[config.mk]
export PLATFORM = ihp-sg13g2
export DESIGN_NAME = dll_fine_ctrl_flat
export DESIGN_NICKNAME = d
export VERILOG_FILES = /design/src/rtl/dll_pkg.sv /design/src/rtl/dll_fine_ctrl_if.sv /design/src/rtl/dll_lock_det.sv /design/src/rtl/dll_fine_ctrl.sv /design/src/flat_wrapper.sv
export SDC_FILE = /design/constraint.sdc
export NUM_CORES = 1
export LEC_CHECK = 0
export ABC_AREA = 1
export BUFFER_PORTS_ARGS = -buffer_cell sg13g2_buf_2
export CORE_MARGIN = 20
export CORE_UTILIZATION = 30
export DETAILED_ROUTE_END_ITERATION = 10
export SYNTH_ARGS = -nofsm -noshare
export SYNTH_HDL_FRONTEND = slang
export SYNTH_SLANG_ARGS = --single-unit
[constraint.sdc]
create_clock -name clk -period 1.15 [get_ports clk]
set_clock_uncertainty 0.05 [all_clocks]
set_input_delay 0.1725 -clock clk [delete_from_list [all_inputs] [get_ports clk]]
set_output_delay 0.1725 -clock clk [all_outputs]
set_load 0.01 [all_outputs]
[src/rtl/dll_pkg.sv]
// Shared DLL definitions: controller states, fine-line thermometer width and
// the level-to-thermometer mapping used by the fine and coarse controllers.
package dll_pkg;
  localparam int THERM_W = 6;
  localparam int LVL_W   = $clog2(THERM_W + 1);

  typedef enum logic [1:0] {
    ST_TRACK  = 2'd0,
    ST_SETTLE = 2'd1,
    ST_LOCKED = 2'd2
  } dll_state_e;

  // Level n becomes n ones packed against the MSB.
  function automatic logic [THERM_W-1:0] lvl2therm(input logic [LVL_W-1:0] lvl);
    logic [THERM_W-1:0] t;
    t = '0;
    for (int i = 0; i < THERM_W; i++)
      if (i < int'(lvl)) t[THERM_W-1-i] = 1'b1;
    return t;
  endfunction
endpackage

[src/rtl/dll_fine_ctrl_if.sv]
// Phase-detector input and fine/coarse delay-line control bundle.
interface dll_fine_ctrl_if;
  import dll_pkg::*;
  logic               pd_valid;
  logic               pd_up;
  logic               pd_dn;
  logic               hold;
  logic [THERM_W-1:0] q;
  logic               coarse_inc;
  logic               coarse_dec;
  logic               locked;

  modport master (output pd_valid, pd_up, pd_dn, hold,
                  input  q, coarse_inc, coarse_dec, locked);
  modport slave  (input  pd_valid, pd_up, pd_dn, hold,
                  output q, coarse_inc, coarse_dec, locked);
endinterface

[src/rtl/dll_lock_det.sv]
// Lock detector: counts direction reversals between successive fine steps.
module dll_lock_det #(
  parameter int LOCK_CNT = 8
) (
  input  logic clk,
  input  logic rst_n,
  input  logic step_i,
  input  logic dir_up_i,
  input  logic wrap_i,
  output logic locked_o
);
  localparam int RC_W = $clog2(LOCK_CNT + 1);

  logic [RC_W-1:0] rcnt_q, rcnt_d;
  logic            prev_up_q, prev_up_d;
  logic            have_prev_q, have_prev_d;
  logic            locked_q, locked_d;

  always_comb begin
    rcnt_d      = rcnt_q;
    prev_up_d   = prev_up_q;
    have_prev_d = have_prev_q;
    locked_d    = locked_q;
    if (step_i) begin
      prev_up_d   = dir_up_i;
      have_prev_d = 1'b1;
      if (wrap_i) begin
        rcnt_d   = '0;
        locked_d = 1'b0;
      end else if (have_prev_q && (dir_up_i != prev_up_q)) begin
        if (rcnt_q != RC_W'(LOCK_CNT)) rcnt_d = rcnt_q + 1'b1;
        if (rcnt_q >= RC_W'(LOCK_CNT - 1)) locked_d = 1'b1;
      end else if (have_prev_q) begin
        // Repeating the previous direction means two same-direction steps in a row.
        rcnt_d   = '0;
        locked_d = 1'b0;
      end
    end
  end

  always_ff @(posedge clk or negedge rst_n) begin
    if (!rst_n) begin
      rcnt_q      <= '0;
      prev_up_q   <= 1'b0;
      have_prev_q <= 1'b0;
      locked_q    <= 1'b0;
    end else begin
      rcnt_q      <= rcnt_d;
      prev_up_q   <= prev_up_d;
      have_prev_q <= have_prev_d;
      locked_q    <= locked_d;
    end
  end

  assign locked_o = locked_q;
endmodule

[src/rtl/dll_fine_ctrl.sv]
// Fine delay-line controller: steps a thermometer code from phase-detector samples and
// carries into the coarse line on wrap. Define FDL_CTRL_FILTER_EN for the up/down vote filter.
module dll_fine_ctrl
  import dll_pkg::*;
#(
  parameter int FILT_DEPTH = 4,
  parameter int SETTLE_CYC = 3,
  parameter int LOCK_CNT   = 8
) (
  input  logic           clk,
  input  logic           rst_n,
  dll_fine_ctrl_if.slave bus
);
  localparam int SC_W = (SETTLE_CYC > 1) ? $clog2(SETTLE_CYC) : 1;

  if (FILT_DEPTH < 1 || SETTLE_CYC < 1 || LOCK_CNT < 1) begin : g_bad_param
    $error("dll_fine_ctrl: FILT_DEPTH, SETTLE_CYC and LOCK_CNT must be >= 1");
  end

  dll_state_e         state_q, state_d;
  logic [SC_W-1:0]    scnt_q, scnt_d;
  logic [LVL_W-1:0]   lvl_q, lvl_d;
  logic [THERM_W-1:0] q_q;
  logic               cinc_q, cinc_d, cdec_q, cdec_d;
  logic               take, step_up, step_dn, locked;

  // Equal up/dn votes carry no phase information and are dropped here.
  assign take = bus.pd_valid & ~bus.hold & (state_q != ST_SETTLE) & (bus.pd_up ^ bus.pd_dn);

`ifdef FDL_CTRL_FILTER_EN
  localparam int ACC_W = $clog2(FILT_DEPTH + 1) + 1;
  logic signed [ACC_W-1:0] acc_q, acc_d;
  int                      acc_nxt;

  // Hitting either bound fires a step and clears, so the clamp is implicit.
  always_comb begin
    acc_d   = acc_q;
    acc_nxt = int'(acc_q);
    step_up = 1'b0;
    step_dn = 1'b0;
    if (bus.hold) begin
      acc_d = '0;
    end else if (take) begin
      acc_nxt = int'(acc_q) + (bus.pd_up ? 1 : -1);
      if (acc_nxt >= FILT_DEPTH) begin
        step_up = 1'b1;
        acc_d   = '0;
      end else if (acc_nxt <= -FILT_DEPTH) begin
        step_dn = 1'b1;
        acc_d   = '0;
      end else begin
        acc_d = ACC_W'(acc_nxt);
      end
    end
  end

  always_ff @(posedge clk or negedge rst_n) begin
    if (!rst_n) acc_q <= '0;
    else        acc_q <= acc_d;
  end
`else
  assign step_up = take & bus.pd_up;
  assign step_dn = take & bus.pd_dn;
`endif

  always_comb begin
    state_d = state_q;
    scnt_d  = scnt_q;
    lvl_d   = lvl_q;
    cinc_d  = 1'b0;
    cdec_d  = 1'b0;
    if (step_up || step_dn) begin
      if (step_up) begin
        if (lvl_q == LVL_W'(THERM_W)) begin
          lvl_d  = '0;
          cinc_d = 1'b1;
        end else begin
          lvl_d = lvl_q + 1'b1;
        end
      end else begin
        if (lvl_q == '0) begin
          lvl_d  = LVL_W'(THERM_W);
          cdec_d = 1'b1;
        end else begin
          lvl_d = lvl_q - 1'b1;
        end
      end
      state_d = ST_SETTLE;
      scnt_d  = SC_W'(SETTLE_CYC - 1);
    end else if (state_q == ST_SETTLE && !bus.hold) begin
      if (scnt_q == '0) state_d = locked ? ST_LOCKED : ST_TRACK;
      else              scnt_d  = scnt_q - 1'b1;
    end
  end

  always_ff @(posedge clk or negedge rst_n) begin
    if (!rst_n) begin
      state_q <= ST_TRACK;
      scnt_q  <= '0;
      lvl_q   <= LVL_W'(3);
      q_q     <= lvl2therm(LVL_W'(3));
      cinc_q  <= 1'b0;
      cdec_q  <= 1'b0;
    end else begin
      state_q <= state_d;
      scnt_q  <= scnt_d;
      lvl_q   <= lvl_d;
      q_q     <= lvl2therm(lvl_d);
      cinc_q  <= cinc_d;
      cdec_q  <= cdec_d;
    end
  end

  dll_lock_det #(.LOCK_CNT(LOCK_CNT)) u_lock (
    .clk      (clk),
    .rst_n    (rst_n),
    .step_i   (step_up | step_dn),
    .dir_up_i (step_up),
    .wrap_i   (cinc_d | cdec_d),
    .locked_o (locked)
  );

  assign bus.q          = q_q;
  assign bus.coarse_inc = cinc_q;
  assign bus.coarse_dec = cdec_q;
  assign bus.locked     = locked;
endmodule

[src/flat_wrapper.sv]
// flat-port wrapper written by rule: the top's interface ports become plain ports
module dll_fine_ctrl_flat import dll_pkg::*;
#(
  parameter int FILT_DEPTH = 4,
  parameter int SETTLE_CYC = 3,
  parameter int LOCK_CNT   = 8
)
  (clk, rst_n, bus_pd_valid, bus_pd_up, bus_pd_dn, bus_hold, bus_q, bus_coarse_inc, bus_coarse_dec, bus_locked);
  dll_fine_ctrl_if bus_i ();
  input  logic clk;
  input  logic rst_n;
  input wire logic [$bits(bus_i.pd_valid)-1:0] bus_pd_valid;
  input wire logic [$bits(bus_i.pd_up)-1:0] bus_pd_up;
  input wire logic [$bits(bus_i.pd_dn)-1:0] bus_pd_dn;
  input wire logic [$bits(bus_i.hold)-1:0] bus_hold;
  output wire logic [$bits(bus_i.q)-1:0] bus_q;
  output wire logic [$bits(bus_i.coarse_inc)-1:0] bus_coarse_inc;
  output wire logic [$bits(bus_i.coarse_dec)-1:0] bus_coarse_dec;
  output wire logic [$bits(bus_i.locked)-1:0] bus_locked;
  assign bus_i.pd_valid = bus_pd_valid;
  assign bus_i.pd_up = bus_pd_up;
  assign bus_i.pd_dn = bus_pd_dn;
  assign bus_i.hold = bus_hold;
  assign bus_q = bus_i.q;
  assign bus_coarse_inc = bus_i.coarse_inc;
  assign bus_coarse_dec = bus_i.coarse_dec;
  assign bus_locked = bus_i.locked;
  dll_fine_ctrl #(.FILT_DEPTH(FILT_DEPTH), .SETTLE_CYC(SETTLE_CYC), .LOCK_CNT(LOCK_CNT)) u_core (.clk(clk), .rst_n(rst_n), .bus(bus_i));
endmodule
==> impl_metrics.yaml, run 1 <==
clocking:
  cts_tree: "built"
  cts.sinks: 21
  cts_buffer_depth: 2
  path_clk_slew_ps: 40
  cts_buffers: 5
  clockRootBuffer: "buf_4"
  clk_latency_ps: 190
  htreeDepth: 2
logic_synthesis:
  yosys_warnings: 1
  syn_area_um2: 1889
  ys_seq_area_frac: 0.5447
  avgSynthCellArea_um2: 15.23
  synth_nets: 130
  synth_cell_types: 23
  synth_cells: 124
  synth_area_leaders: "dfrbpq_1, nand2_1, nor2_1"
  ys_ff_latch: 21
  synth_top_area_frac: 0.5447
  yosysTopAreaCell: "dfrbpq_1"
drt:
  firstDrtPassIters: 4
  route.vias.total: 885
  vias_per_cell: 5.364
  routed_wirelength_mm: 3.300
  drt_iter0_drc: 85
  remaining_drc_errors: 0
  wl_per_cell_um: 20.00
  ant_nets: 0
placement:
  post-place-ws_ps: -58.49
  gp_congestion: 0.4601
  hpwlAfterDp_mm: 2.497
  portBuffers: 14
floorplan:
  start_util: 0.3174
  die_w_um: 119.3
  die_y_um: 119.3
  ios: 15
  core_um2: 5951
  die_area_um2: 14240
  n_tap_cell: 0
  rows: 20
setup_path:
  start_kind: "register"
  r2r_cells: 9
  crit_required_ps: 1170
  slowest_delay_ps: 180
  path_max_fanout: 6
  critPathBufInv: 2
  crit_slowest_cell: "dfrbpq_1"
  critical-path-top-delay-family: "simple AND/OR/NAND/NOR gates"
  critPathLaunch: "u_core.state_q[0]$_DFFE_PN0P_"
  rr_startpoint: "u_core.state_q[0]$_DFFE_PN0P_"
  rrSetupSlack_ps: 10
  crit_path_end_kind: "register"
  crit_top_cell: "nor2_2"
  worst-path-stages: 9
  worstPathCellList: "inv_2 > nor2_2 > nor2_2 > nand3_1 > nand2_2 > a21oi_2 > buf_1 > nand2_1 > nor2b_1"
  timing.rr.end: "u_core.u_lock.locked_o$_DFFE_PN0P_"
  endpoint: "u_core.u_lock.locked_o$_DFFE_PN0P_"
  crit_arrival_ps: 1160
  path_class: "register to register"
global_route:
  grt_remaining_overflow: 0
  grt_pass1_vias: 888
  grt_max_degree: 9
  antenna_found_initial: 0
  grtUsageTotal: 0.03475
  grt_pass1_wl_mm: 5.256
sta:
  period_share: 0.9890
  drv_slew: 0
  rsz0062_at_grt: "true"
  worstMarginPinSlew_ps: 239.4
  slew_headroom: 0.9045
  setup_ws_ps: 12.65
  finalSetupTns_ps: 0
  finalCriticalPeriod_ps: 1137
  hold_violations: 0
  drv_fanout: 0
  max_freq_ghz: 0.8792
  setup_viol: 0
power_and_ir_drop:
  ir_drop_mv: 7.654
  p_per_area_nw_per_um2: 1028
  p_leak_uw: 0.2363
job:
  maxCapViolations: 0
status:
  outcome: "finished clean"
cells_and_area:
  fin_nets: 170
  fill_cells: 381
  mostFrequentLayoutCells: "nand2_1, dfrbpq_1, buf_1, inv_1, buf_2"
  area_delta_synth_final_pct: 23.25
  drive_gt1_frac: 0.3152
  antenna_cells: 0
  layout_commonest_cell: "nand2_1"
hold_path:
  hp-class: "primary input to async pin"
[area by class of cell]
class / instances / area, um2 / share of cell area
inverters: 18 / 116.1 / 0.04988
clock inverters: 3 / 16.33 / 0.007015
repair buffers: 35 / 312.1 / 0.1341
clock buffers: 5 / 72.58 / 0.03118
multi-input cells: 83 / 778.4 / 0.3344
flip-flops and latches: 21 / 1032 / 0.4435
[logic make-up after synthesis]
| logic type | Yosys count | synth area share |
|---|---|---|
| and+or+nand+nor | 68 | 0.3016 |
| AOI/OAI and AO/OA | 13 | 0.06820 |
| buffers and inverters | 20 | 0.07012 |
| xor gates and xnor gates | 2 | 0.01537 |
| DFF | 21 | 0.5447 |
[worst min-delay path by stage]
| stage | to | depth (start not counted) |
|---|---|---|
| after floorplan | u_core.bus.coarse_dec$_DFF_PN0_ | 0 |
| after global placement | u_core.state_q[1]$_DFFE_PN0P_ | 2 |
| after detailed placement | u_core.state_q[1]$_DFFE_PN0P_ | 2 |
| after CTS | u_core.bus.q[3]$_DFF_PN1_ | 1 |
| after global routing | u_core.bus.q[3]$_DFF_PN1_ | 1 |
| final | u_core.bus.q[3]$_DFF_PN1_ | 1 |
[Yosys cell counts]
| cell type | instances |
|---|---|
| nor3_2 | 1 |
| inv_2 | 1 |
| nand2_2 | 4 |
| xnor2_1 | 1 |
| nor2b_1 | 4 |
| nor2_2 | 2 |
| nand2b_1 | 2 |
| o21ai_1 | 5 |
| buf_1 | 1 |
| xor2_1 | 1 |
| a21oi_2 | 2 |
| nor2_1 | 13 |
| or2_1 | 1 |
| nor3_1 | 3 |
| a21oi_1 | 6 |
| nand2_1 | 26 |
| inv_1 | 15 |
| dfrbpq_1 | 21 |
| inv_4 | 2 |
| nand3_1 | 10 |
| nor4_1 | 1 |
| nor2b_2 | 1 |
| buf_4 | 1 |
[report_power, final]
| part | internal, uW | total (uW) | switching (uW) |
|---|---|---|---|
| Clock | 168 | 331 | 163 |
| Sequential | 1310 | 1400 | 89.9 |
| Combinational | 278 | 664 | 387 |
[metrics by stage]
step | util | std cells | hold WS, ps | total power, uW | instance area [um2]
finish | 0.3912 | 165 | 162.3 | 2394 | 2328
global route | 0.3912 | 165 | 164.7 | 2546 | 2328
CTS | 0.3765 | 161 | 160.5 | 2347 | 2241
detailed placement | 0.3610 | 153 | 238.5 | 2004 | 2148
global placement | 0.3610 | 153 | 235.9 | 1966 | 2148
floorplan | - | 124 | 219.5 | 1769 | 1889
[flip-flops by register name, indices dropped and copies added, names as in the netlist]
name	count
u_core.scnt_q	2
u_core.bus.coarse_inc	1
u_core.u_lock.prev_up_q	1
u_core.bus.q	6
u_core.u_lock.locked_o	1
u_core.u_lock.rcnt_q	4
u_core.state_q	2
u_core.u_lock.have_prev_q	1
u_core.lvl_q	2
u_core.bus.coarse_dec	1
[routing by layer]
layer / vias to the layer above / wire length (um) / global-route usage
Metal5: - / 0 / 0
Metal4: 0 / 78 / 0
Metal3: 13 / 1232 / 0.04699
Metal2: 385 / 1989 / 0.09901
Metal1: 487 / - / -
[repair_timing]
action	CTS	global route
gates resized for setup	1	16
setup buffers	0	5
pin swaps	0	3
hold buffers	0	0
endpoints found under the setup margin	1	10
Power figures use the tool's default switching activity.
==> run 2, diff against run 1 <==
CELL_PAD_IN_SITES_DETAIL_PLACEMENT = 0   (was unset)
CELL_PAD_IN_SITES_GLOBAL_PLACEMENT = 1   (was unset)
PLACE_DENSITY_LB_ADDON = 0.1   (was unset)
==> run 2 against run 1 <==
Effect of this change: maximum frequency rose by 1.8%; largest power group unchanged; count of clock-buffer cells in the layout did not move; clock power rose by 4%; first-iteration DRC count fell by 68%; core utilization rose by 1.7 points.
==> impl_metrics.yaml, run 2 (synthesis gave the netlist of run 1 again) <==
status:
  outcome: "finished clean"
cells_and_area:
  largest_reg_flops: 6
  fin_cells: 178
  drive_gt1_frac: 0.3146
  fin_nets: 183
  area_delta_synth_final_pct: 28.72
  final_util: 0.4085
  antenna_cells: 0
  mostFrequentLayoutCells: "buf_1, nand2_1, dfrbpq_1, buf_2, inv_1"
  layout_commonest_cell: "buf_1"
  fill_cells: 388
sta:
  rsz0062_at_grt: "true"
  worstMarginPinSlew_ps: 240.0
  setup_ws_ps: 33.27
  period_share: 0.9711
  finalCriticalPeriod_ps: 1117
  drv_slew: 0
  hold_violations: 0
  max_freq_ghz: 0.8955
  slew_headroom: 0.9043
  holdWs_ps: 162.8
  drv_fanout: 0
  setup_viol: 0
placement:
  gp_congestion: 0.4733
  dp_cells: 163
  hpwlAfterDp_mm: 2.572
  post-place-ws_ps: -47.73
  portBuffers: 14
clocking:
  cts.sinks: 21
  cts_tree: "built"
  cts_buffers: 5
  path_clk_slew_ps: 40
  htreeDepth: 2
  clockRootBuffer: "buf_4"
  cts_buffer_depth: 2
  clk_latency_ps: 190
setup_path:
  path_class: "register to register"
  r2r_cells: 9
  path_max_fanout: 4
  crit_arrival_ps: 1140
  rrSetupSlack_ps: 30
  start_kind: "register"
  crit_required_ps: 1170
  rr_startpoint: "u_core.lvl_q[1]$_DFF_PN1_"
  crit_path_end_kind: "register"
  timing.rr.end: "u_core.u_lock.rcnt_q[3]$_DFFE_PN0P_"
global_route:
  grt_remaining_overflow: 0
  antenna_found_initial: 0
  grt_pass1_wl_mm: 5.608
  grt_pass1_vias: 962
  grtUsageTotal: 0.03760
  grt_max_degree: 9
drt:
  wl_per_cell_um: 19.70
  vias_per_cell: 5.174
  routed_wirelength_mm: 3.507
  ant_nets: 0
  remaining_drc_errors: 0
  route.vias.total: 921
  drt_iter0_drc: 27
  firstDrtPassIters: 4
floorplan:
  rows: 20
  die_w_um: 119.3
  ios: 15
  die_area_um2: 14240
  core_um2: 5951
  die_y_um: 119.3
  start_util: 0.3174
  n_tap_cell: 0
power_and_ir_drop:
  p_leak_uw: 0.2299
  finalPower_uw: 2448
  ir_drop_mv: 6.863
  p_per_area_nw_per_um2: 1007
hold_path:
  hp-class: "primary input to async pin"
job:
  maxCapViolations: 0
## run 2: changes by cell type in the layout (fill, tap and decap cells not counted), sizes merged
cell,previous run,this run
buf,40,53
## run 2: critical path: stages, from the launching register on
cell and delay [ps]:
dfrbpq_2 200, inv_2 30, nand3_1 100, nand3_1 70, buf_4 100, nand2_2 60, a21oi_2 120, buf_2 120
nand3_1 100, nand2_2 40
## run 2: repair_timing
item | in CTS | in global routing
hold buffers | 0 | 0
gates resized for setup | 1 | 19
gates cloned | 0 | 0
pin swaps | 0 | 4
endpoints found under the setup margin | 2 | 11
setup buffers | 0 | 8
## run 2: through the flow
stage / area [um2] / setup TNS, ps
after global routing: 2431 / -591.7
after floorplan: 1889 / 0
final: 2431 / 0
after detailed placement: 2215 / -277.1
after CTS: 2308 / 0
after global placement: 2215 / -127.1
## run 2: where the power goes
group / total, uW / internal [uW] / switching (uW)
Sequential: 1390 / 1310 / 83.1
Combinational: 711 / 316 / 395
Clock: 343 / 168 / 175
## run 2: how the worst max path moves through the flow
stage	startpoint	end	slack [ps]	cells after the start
final	u_core.lvl_q[1]$_DFF_PN1_	u_core.u_lock.rcnt_q[3]$_DFFE_PN0P_	30	9
after global routing	u_core.lvl_q[1]$_DFF_PN1_	u_core.u_lock.rcnt_q[3]$_DFFE_PN0P_	-70	9
after CTS	u_core.state_q[0]$_DFFE_PN0P_	u_core.bus.q[5]$_DFF_PN1_	20	10
after detailed placement	bus_hold	u_core.bus.q[3]$_DFF_PN1_	-50	11
after global placement	bus_hold	u_core.bus.q[1]$_DFF_PN0_	-30	12
after floorplan	bus_hold	u_core.u_lock.rcnt_q[0]$_DFFE_PN0P_	140	9
## run 2: area by class of cell
cell class              count  area [um2]  share of cell area
flip-flops and latches     21        1034              0.4254
multi-input cells          83       774.7              0.3187
repair buffers             48       410.1              0.1687
inverters                  18       123.4             0.05075
clock buffers               5       72.58             0.02985
clock inverters             3       16.33            0.006716
## run 2: metal layers
metal / up-vias / wire length [um] / track usage
Metal1: 515 / - / -
Metal4: 0 / 36 / 0
Metal5: - / 0 / 0
Metal3: 10 / 1473 / 0.06071
Metal2: 396 / 1996 / 0.09391
==> run 3, diff against run 2 <==
REMOVE_ABC_BUFFERS = 1   (was unset)
==> run 3 against run 2 <==
Effect of this change: sequential power about the same; first-iteration DRC count increased by 70%; die area unchanged; critical path type unchanged.
==> impl_metrics.yaml, run 3 (synthesis gave the netlist of run 1 again) <==
sta:
  hold_violations: 0
  holdWs_ps: 142.7
  finalCriticalPeriod_ps: 1139
  period_share: 0.9906
  setup_ws_ps: 10.78
  setup_viol: 0
  drv_fanout: 0
  max_freq_ghz: 0.8778
  drv_slew: 0
  slew_headroom: 0.9199
  worstMarginPinSlew_ps: 200.7
  rsz0062_at_grt: "true"
drt:
  remaining_drc_errors: 0
  ant_nets: 0
  wl_per_cell_um: 18.60
  vias_per_cell: 4.918
  firstDrtPassIters: 4
  drt_iter0_drc: 46
  routed_wirelength_mm: 3.422
  route.vias.total: 905
setup_path:
  path_max_fanout: 5
  path_class: "register to register"
  crit_path_end_kind: "register"
  crit_required_ps: 1180
  start_kind: "register"
  crit_arrival_ps: 1160
cells_and_area:
  layout_commonest_cell: "buf_1"
  mostFrequentLayoutCells: "buf_1, nand2_1, dfrbpq_1, buf_2, inv_1"
  antenna_cells: 0
  largest_reg_flops: 6
  fin_nets: 189
  fill_cells: 399
  drive_gt1_frac: 0.2772
  area_delta_synth_final_pct: 29.30
global_route:
  grtUsageTotal: 0.03826
  grt_max_degree: 8
  grt_pass1_wl_mm: 5.875
  grt_remaining_overflow: 0
  grt_pass1_vias: 1013
  antenna_found_initial: 0
clocking:
  htreeDepth: 2
  cts.sinks: 21
  clockRootBuffer: "buf_4"
  cts_tree: "built"
  clk_latency_ps: 190
  cts_buffers: 5
  path_clk_slew_ps: 40
  hold_buffers: 0
  cts_buffer_depth: 2
placement:
  portBuffers: 14
  post-place-ws_ps: -82.16
  gp_congestion: 0.4850
  hpwlAfterDp_mm: 2.683
power_and_ir_drop:
  swShare: 0.2651
  p_per_area_nw_per_um2: 996.4
  p_leak_uw: 0.2263
  p_comb_frac: 0.293
  ir_drop_mv: 5.203
  clock_power_share: 0.139
  internal_power_uw: 1788
  p_sw_uw: 645.0
  pwr-share-seq: 0.569
floorplan:
  ios: 15
  n_tap_cell: 0
  start_util: 0.3174
  core_um2: 5951
  die_y_um: 119.3
  die_w_um: 119.3
  die_area_um2: 14240
  rows: 20
job:
  maxCapViolations: 0
hold_path:
  hp-class: "primary input to async pin"
status:
  outcome: "finished clean"
[run 3: worst max-delay path: stages (launching register included)]
cell	delay, ps
dfrbpq_1	180
inv_2	30
nor2_2	40
nor2_2	80
buf_2	100
nand3_1	100
nand2_1	80
nor2b_2	40
nand3_1	40
buf_4	100
nand2_2	70
nand2_1	50
nand2_1	50
[run 3: repair_timing]
item                                    CTS  global route
endpoints found under the setup margin    9            11
hold endpoints to repair                  0             0
pin swaps                                 2             7
setup buffers                             3             6
resized for setup                         5            10
[run 3: per-stage QoR]
| step | power (uW) | setup TNS (ps) | utilization | std cells | area [um2] |
|---|---|---|---|---|---|
| floorplan | 1760 | 0 | - | 122 | 1867 |
| global placement | 2045 | -491.0 | 0.3768 | 168 | 2243 |
| detailed placement | 2055 | -624.0 | 0.3768 | 168 | 2243 |
| CTS | 2417 | -10.48 | 0.3985 | 179 | 2371 |
| global route | 2603 | -813.6 | 0.4104 | 184 | 2442 |
| finish | 2433 | 0 | 0.4104 | 184 | 2442 |
[run 3: area by class of cell]
type	instances	area, um2	area share
sequential	21	1032	0.4227
clock buffer	5	72.58	0.02972
inverter	18	116.1	0.04755
clock inverter	3	16.33	0.006686
timing repair buffer	54	439.1	0.1798
multi-input combinational	83	765.7	0.3135
[run 3: final timing paths]
path / to / from / depth (start not counted) / slack, ps
max in group asynchronous: u_core.u_lock.rcnt_q[2]$_DFFE_PN0P_ / rst_n / 2 / 640
worst max-delay path: u_core.u_lock.rcnt_q[0]$_DFFE_PN0P_ / u_core.state_q[0]$_DFFE_PN0P_ / 12 / 10
worst min-delay path: u_core.u_lock.rcnt_q[1]$_DFFE_PN0P_ / rst_n / 1 / 140
worst max register to register: u_core.u_lock.rcnt_q[0]$_DFFE_PN0P_ / u_core.state_q[0]$_DFFE_PN0P_ / 12 / 10
min in group clk: u_core.state_q[1]$_DFFE_PN0P_ / u_core.state_q[1]$_DFFE_PN0P_ / 2 / 250
worst min register to register: u_core.state_q[1]$_DFFE_PN0P_ / u_core.state_q[1]$_DFFE_PN0P_ / 2 / 250
[run 3: routing by layer]
| layer | wire [um] | GRT usage | part of all wire | up-vias |
|---|---|---|---|---|
| Metal5 | 0 | 0 | 0 | - |
| Metal4 | 33 | 0 | 0.0096 | 0 |
| Metal3 | 1395 | 0.05740 | 0.41 | 6 |
| Metal2 | 1993 | 0.1014 | 0.58 | 375 |
| Metal1 | - | - | - | 524 |
[run 3: power groups by stage]
| stage | logic [uW] | registers, uW | clock network (uW) |
|---|---|---|---|
| 2_1_floorplan | 361 | 1400 | 0 |
| 3_3_place_gp | 652 | 1390 | 0 |
| 3_5_place_dp | 659 | 1400 | 0 |
| 4_1_cts | 682 | 1380 | 352 |
| 5_1_grt | 814 | 1410 | 384 |
| 6_report | 713 | 1380 | 337 |
